--- config.mk ---
export PLATFORM = ihp-sg13g2
export DESIGN_NAME = alu_multicycle
export DESIGN_NICKNAME = d
export VERILOG_FILES = /design/src/rtl/alu_multicycle.sv
export SDC_FILE = /design/constraint.sdc
export NUM_CORES = 2
export LEC_CHECK = 0
export ABC_AREA = 1
export BUFFER_PORTS_ARGS = -buffer_cell sg13g2_buf_4
export CAP_MARGIN = 20
export CORE_AREA = 18 18 376 308
export DETAILED_ROUTE_END_ITERATION = 10
export DIE_AREA = 0 0 394 326
export PLACE_DENSITY = 0.82
export SLEW_MARGIN = 20
export SYNTH_ARGS = -nofsm -noshare
export SYNTH_HDL_FRONTEND = slang
export SYNTH_SLANG_ARGS = --single-unit
--- constraint.sdc ---
create_clock -name clk -period 4.78 [get_ports clk]
set_clock_uncertainty 0.1 [all_clocks]
set_input_delay 0.956 -clock clk [delete_from_list [all_inputs] [get_ports clk]]
set_output_delay 0.956 -clock clk [all_outputs]
set_load 0.005 [all_outputs]
--- src/rtl/alu_multicycle.sv ---
// alu_multicycle: BPF-VM ALU with pipelined MUL and iterative DIV/MOD.
// Single-cycle ops finish in one edge; MUL/DIV run through MUL/DIV/DONE.
//
// Ports:
//   clk, rst              clock, synchronous active-high reset
//   A, B                  operands (accumulator, X/immediate)
//   ALU_sel               op select (0 add .. A xor, others give 0)
//   ALU_en, ALU_ack       request accept, result consumed
//   ALU_out               registered result
//   eq, gt, ge, set       unsigned predicates captured at accept
//   ALU_vld, ALU_busy     result valid (held to ack), op in flight
//   div_by_zero           last completed DIV/MOD had B == 0
module alu_multicycle #(
  parameter int DATA_W  = 32,
  parameter int MUL_LAT = 2,
  parameter int DIV_EN  = 1,
  parameter int PESS    = 0
) (
  input  logic              clk,
  input  logic              rst,
  input  logic [DATA_W-1:0] A,
  input  logic [DATA_W-1:0] B,
  input  logic [3:0]        ALU_sel,
  input  logic              ALU_en,
  input  logic              ALU_ack,
  output logic [DATA_W-1:0] ALU_out,
  output logic              eq,
  output logic              gt,
  output logic              ge,
  output logic              set,
  output logic              ALU_vld,
  output logic              ALU_busy,
  output logic              div_by_zero
);

  localparam int SW   = (DATA_W > 1) ? $clog2(DATA_W) : 1;
  localparam int CMAX = (DATA_W > MUL_LAT) ? DATA_W : MUL_LAT;
  localparam int CW   = $clog2(CMAX + 1);

  localparam logic [DATA_W-1:0] W_VAL   = DATA_W'(DATA_W);
  localparam logic [DATA_W-1:0] ERR_DIV = DATA_W'(32'hDEADBEEF);
  localparam logic [DATA_W-1:0] ERR_MOD = DATA_W'(32'hBEEFCAFE);

  typedef enum logic [1:0] {
    S_IDLE,
    S_MUL,
    S_DIV,
    S_DONE
  } state_t;

  state_t state, state_nx;

  logic              accept;
  logic              is_mul;
  logic              is_div;
  logic              acc_multi;
  logic              acc_single;
  logic              fin;
  logic              ack_only;
  logic [CW-1:0]     cnt;
  logic [DATA_W-1:0] a_r, b_r;
  logic              mod_r;
  logic              b_zero;
  logic [DATA_W-1:0] quo, rem;
  logic [DATA_W:0]   shifted, diff;
  logic [DATA_W-1:0] mul_res;
  logic [DATA_W-1:0] fin_res;
  logic [DATA_W-1:0] single_res;
  logic [DATA_W-1:0] shl_res, shr_res;

  // Reserved parameter; present only so existing instantiations still bind.
  if (PESS != 0) begin : g_pess_rsvd
  end

  assign accept = ALU_en && (state == S_IDLE);
  assign is_mul = (ALU_sel == 4'h2);
  assign is_div = (DIV_EN != 0) &&
                  ((ALU_sel == 4'h3) || (ALU_sel == 4'h9));

  assign acc_multi  = accept && (is_mul || is_div);
  assign acc_single = accept && !(is_mul || is_div);
  assign ack_only   = ALU_ack && !accept && !fin;

  assign shl_res = (B >= W_VAL) ? '0 : (A << B[SW-1:0]);
  assign shr_res = (B >= W_VAL) ? '0 : (A >> B[SW-1:0]);

  always_comb begin
    single_res = '0;
    case (ALU_sel)
      4'h0: single_res = A + B;
      4'h1: single_res = A - B;
      4'h3: single_res = ERR_DIV;
      4'h4: single_res = A | B;
      4'h5: single_res = A & B;
      4'h6: single_res = shl_res;
      4'h7: single_res = shr_res;
      4'h8: single_res = ~A;
      4'h9: single_res = ERR_MOD;
      4'hA: single_res = A ^ B;
      default: single_res = '0;
    endcase
  end

  // Restoring step: bring in the next dividend bit, try subtracting.
  assign shifted = {rem, quo[DATA_W-1]};
  assign diff    = shifted - {1'b0, b_r};
  assign b_zero  = (b_r == '0);
  assign mul_res = a_r * b_r;

  always_comb begin
    fin_res = '0;
    if (state == S_MUL)
      fin_res = mul_res;
    else if (!b_zero)
      fin_res = mod_r ? rem : quo;
  end

  always_ff @(posedge clk) begin
    if (rst)
      state <= S_IDLE;
    else
      state <= state_nx;
  end

  always_comb begin
    state_nx = state;
    fin      = 1'b0;
    ALU_busy = (state != S_IDLE);
    case (state)
      S_IDLE: begin
        if (accept && is_mul)
          state_nx = S_MUL;
        else if (accept && is_div)
          state_nx = S_DIV;
      end
      S_MUL, S_DIV: begin
        if (cnt == '0) begin
          state_nx = S_DONE;
          fin      = 1'b1;
        end
      end
      S_DONE: state_nx = S_IDLE;
      default: state_nx = S_IDLE;
    endcase
  end

  always_ff @(posedge clk) begin
    if (rst) begin
      cnt         <= '0;
      a_r         <= '0;
      b_r         <= '0;
      mod_r       <= 1'b0;
      quo         <= '0;
      rem         <= '0;
      ALU_out     <= '0;
      ALU_vld     <= 1'b0;
      div_by_zero <= 1'b0;
      eq          <= 1'b0;
      gt          <= 1'b0;
      ge          <= 1'b0;
      set         <= 1'b0;
    end else begin
      if (accept) begin
        a_r   <= A;
        b_r   <= B;
        mod_r <= (ALU_sel == 4'h9);
        eq    <= (A == B);
        gt    <= (A > B);
        ge    <= (A >= B);
        set   <= |(A & B);
      end

      if ((state == S_MUL || state == S_DIV) && cnt != '0)
        cnt <= cnt - CW'(1);

      if (state == S_DIV && cnt != '0) begin
        if (!diff[DATA_W]) begin
          rem <= diff[DATA_W-1:0];
          quo <= {quo[DATA_W-2:0], 1'b1};
        end else begin
          rem <= shifted[DATA_W-1:0];
          quo <= {quo[DATA_W-2:0], 1'b0};
        end
      end

      if (accept && is_mul)
        cnt <= CW'(MUL_LAT - 1);

      // A zero divisor still spends one dummy cycle so the result
      // lands two edges after accept; its quotient is forced to 0.
      if (accept && is_div) begin
        quo <= A;
        rem <= '0;
        cnt <= (B == '0) ? CW'(1) : CW'(DATA_W);
      end

      unique case (1'b1)
        acc_multi: ALU_vld <= 1'b0;
        acc_single: begin
          ALU_out <= single_res;
          ALU_vld <= 1'b1;
        end
        fin: begin
          ALU_out <= fin_res;
          ALU_vld <= 1'b1;
          if (state == S_DIV)
            div_by_zero <= b_zero;
        end
        ack_only: ALU_vld <= 1'b0;
        default: ;
      endcase
    end
  end

endmodule

==> results_dict.tcl <==
set metrics [dict create \
    cp-end-kind "flop" \
    initial_core_util_pct 64.3 \
    criticalPathCategory "reg -> reg" \
    grt_start_max_net_pins 17 \
    netSwitchingFraction_pct 48.0 \
    grt.busiest_layer "Metal2" \
    hold_class "reg -> reg" \
    track_usage_pct 16.7 \
    ys_ff_latch 175 \
    drt_iter0_drc 3751 \
    tns_ns 0 \
    power.switching_uw 7800 \
    vias 41900 \
    diodes 0 \
    hold_violations 0 \
    antenna_found_initial 0 \
    pwr-share-seq_pct 16.4 \
    yosysUniqueCellTypes 36 \
    die_area_sq_um 128000 \
    crit_cells 33 \
    relSlewSlack_pct 77.0 \
    cts_max_level 5 \
    cts_tree "done" \
    synth_comb_area_leader "simple AND/OR/NAND/NOR gates" \
    critPathMaxFanout 8 \
    violations "max-fanout violations" \
    r2r_cells 33 \
    rsz0062_at_grt "true" \
    grt_pass1_vias 38500 \
    crit_end "ALU_out[29]" \
    use_metal2_pct 36.8 \
    die_x_um 394 \
    n_tap_cell 0 \
    internal-power_uw 8440 \
    post_synth_instance_area_sq_um 66000 \
    seq_area_frac_synth_pct 13.0 \
    start_kind "flop" \
    areaGrowthSynthToFinish_pct 7.07 \
    period_share_pct 100 \
    grt_use_metal4_pct 2.22 \
    max_freq_ghz 0.209 \
    firstDrtPassIters 5 \
    period_minus_slack_ns 4.78 \
    drv_fanout 1 \
    whs_ns 0.199 \
    clk_latency_ns 0.30 \
    r2r_start "b_r[11]" \
    clkTransAtPathRegs_ns 0.02 \
    yosys.area.top_type_share_pct 13.6 \
    power_density_nw_per_um2 230 \
    synth_xor_xnor_area_share_pct 18.8 \
    drv_cap 0 \
    yosysWarnings 1 \
    root_buffer "buf_16" \
    p_leak_uw 2.35 \
    reg2reg_to "ALU_out[29]" \
    path_buf_inv 2 \
    cp_data_required_time_ns 4.84 \
    dpl.hpwl_um 145000 \
    slowest_delay_ns 0.29 \
    yosys-top-cells-area "nand2_1, dfrbpq_1, xnor2_1, xor2_1, a21oi_1" \
    wl_per_cell_um 25.9 \
    ir_drop_v 0.0220 \
    ios 111 \
    synthSimpleGateAreaFrac_pct 34.8 \
    netlist_instances 6227 \
    report.final.slew_viol_count 0 \
    wl_um 175000 \
    synth_common_cells "nand2_1, inv_1, a21oi_1, nor2_1, xnor2_1" \
    synth-main-ff-cell "dfrbpq_1" \
    synth_top_cell_by_area "nand2_1" \
    numCtsBuffers 49 \
    die_y_um 326 \
    num_rows 76 \
    portBuffers 110 \
    vias_per_cell 6.21 \
    fin_nets 6794 \
    postSynthAreaPerCell_sq_um 10.6 \
    grt_pass1_wl_um 256000 \
    overflow 0 \
    synth_compound_area_share_pct 17.8 \
    use_metal3_pct 28.4 \
    min_path_cells 2 \
    clk_path_buf_depth 3 \
    p_clk_share_pct 12.9 \
    drc_errors 0 \
    drive_gt1_share_pct 9.13 \
    cp.arrival_ns 4.83 \
    worst_pin_slew_ns 0.577 \
    antenna_left 0 \
    critPathTopFamily "XOR/XNOR gates" \
    core_sq_um 103000 \
    routabilityCongestion 0.612 \
    setup_viol 0 \
    r2r_slack_ns 0.002 \
    pwr-share-comb_pct 70.7 \
    status "finished with violations" \
    yosysMostFrequentCell "nand2_1" \
    startpoint "b_r[11]" \
    cts.sink_count 175 \
    synthMuxAreaShare_pct 0.935 \
    slowest_stage "dfrbpq_1" \
]
==> power groups by stage <==
stage	logic [uW]	registers [uW]	clock network [uW]
2_1_floorplan	8340	2490	0
3_3_place_gp	10100	2670	0
3_5_place_dp	10300	2670	0
4_1_cts	10400	2670	2090
5_1_grt	12400	2690	2160
6_report	11500	2670	2090
==> placed cells by master, fill, tap and decap left out, drive strengths merged <==
| cell | count |
|---|---|
| a21oi | 633 |
| tiehi | 175 |
| xor2 | 408 |
| or4 | 1 |
| dfrbpq | 175 |
| or2 | 8 |
| a21o | 60 |
| xnor2 | 446 |
| and2 | 71 |
| nand2 | 1413 |
| nor2 | 545 |
| nor2b | 127 |
| and3 | 6 |
| nor3 | 26 |
| nand2b | 221 |
| nand3 | 300 |
| buf | 729 |
| a22oi | 112 |
| nand3b | 20 |
| mux2 | 34 |
| o21ai | 378 |
| nand4 | 39 |
| a221oi | 31 |
| nor4 | 31 |
| inv | 746 |
==> cell families after synthesis <==
group | Yosys count
muxes | 34
and+or+nand+nor | 2808
other | 1
buffers and inverters | 1141
DFF | 175
AOI/OAI and AO/OA | 1214
xor gates and xnor gates | 854
==> through the flow <==
step | utilization (%) | setup slack [ns] | area, sq um | power, uW | instances
detailed placement | 64.5 | -0.0100 | 66300 | 13000 | 6494
global route | 68.8 | -0.304 | 70700 | 17200 | 6735
finish | 68.8 | 0.00228 | 70700 | 16200 | 6735
floorplan | - | 0.658 | 67300 | 10800 | 6401
global placement | 64.5 | 0.161 | 66300 | 12700 | 6494
CTS | 66.8 | 0.00328 | 68600 | 15200 | 6561
==> what timing repair did <==
item	4_1_cts	5_1_grt
pin swaps	3	184
hold buffers	0	0
setup endpoints to repair	1	35
setup buffers	3	175
resized for setup	9	138
==> sequential cells by signal (all words and copies together), names as in the netlist <==
register	cells
cnt	6
eq	1
set	1
ge	1
quo	32
mod_r	1
rem	32
gt	1
a_r	32
div_by_zero	1
state	2
ALU_vld	1
b_r	32
ALU_out	32
==> worst reg2reg max path: cells and delay by family, from the launching register on <==
family,cells,stage delay (ns)
xor gates and xnor gates,14,2.40
AOI/OAI and AO/OA,3,0.54
buffers and inverters,2,0.30
and+or+nand+nor,14,1.01
DFF,1,0.29
==> area by class of cell <==
cell class / count / area, sq um
repair buffers: 680 / 6490
clock inverters: 15 / 81.6
clock buffers: 49 / 2220
flip-flops and latches: 175 / 8610
fillers: 5539 / 32100
multi-input cells: 4910 / 48000
tie cells: 175 / 1270
inverters: 731 / 4050
==> how the worst min path moves through the flow <==
stage / start / endpoint / slack [ns]
6_report: div_by_zero / div_by_zero / 0.20
3_5_place_dp: div_by_zero / div_by_zero / 0.20
5_1_grt: cnt[3] / cnt[3] / 0.21
3_3_place_gp: div_by_zero / div_by_zero / 0.19
2_1_floorplan: cnt[3] / cnt[3] / 0.17
4_1_cts: div_by_zero / div_by_zero / 0.20
==> per-layer routing <==
metal | share of wire (%) | wire (um)
Metal5 | 0.89 | 1560
Metal4 | 11 | 19600
Metal3 | 45 | 79000
Metal2 | 43 | 74600
(Power assumes the default switching activity.)
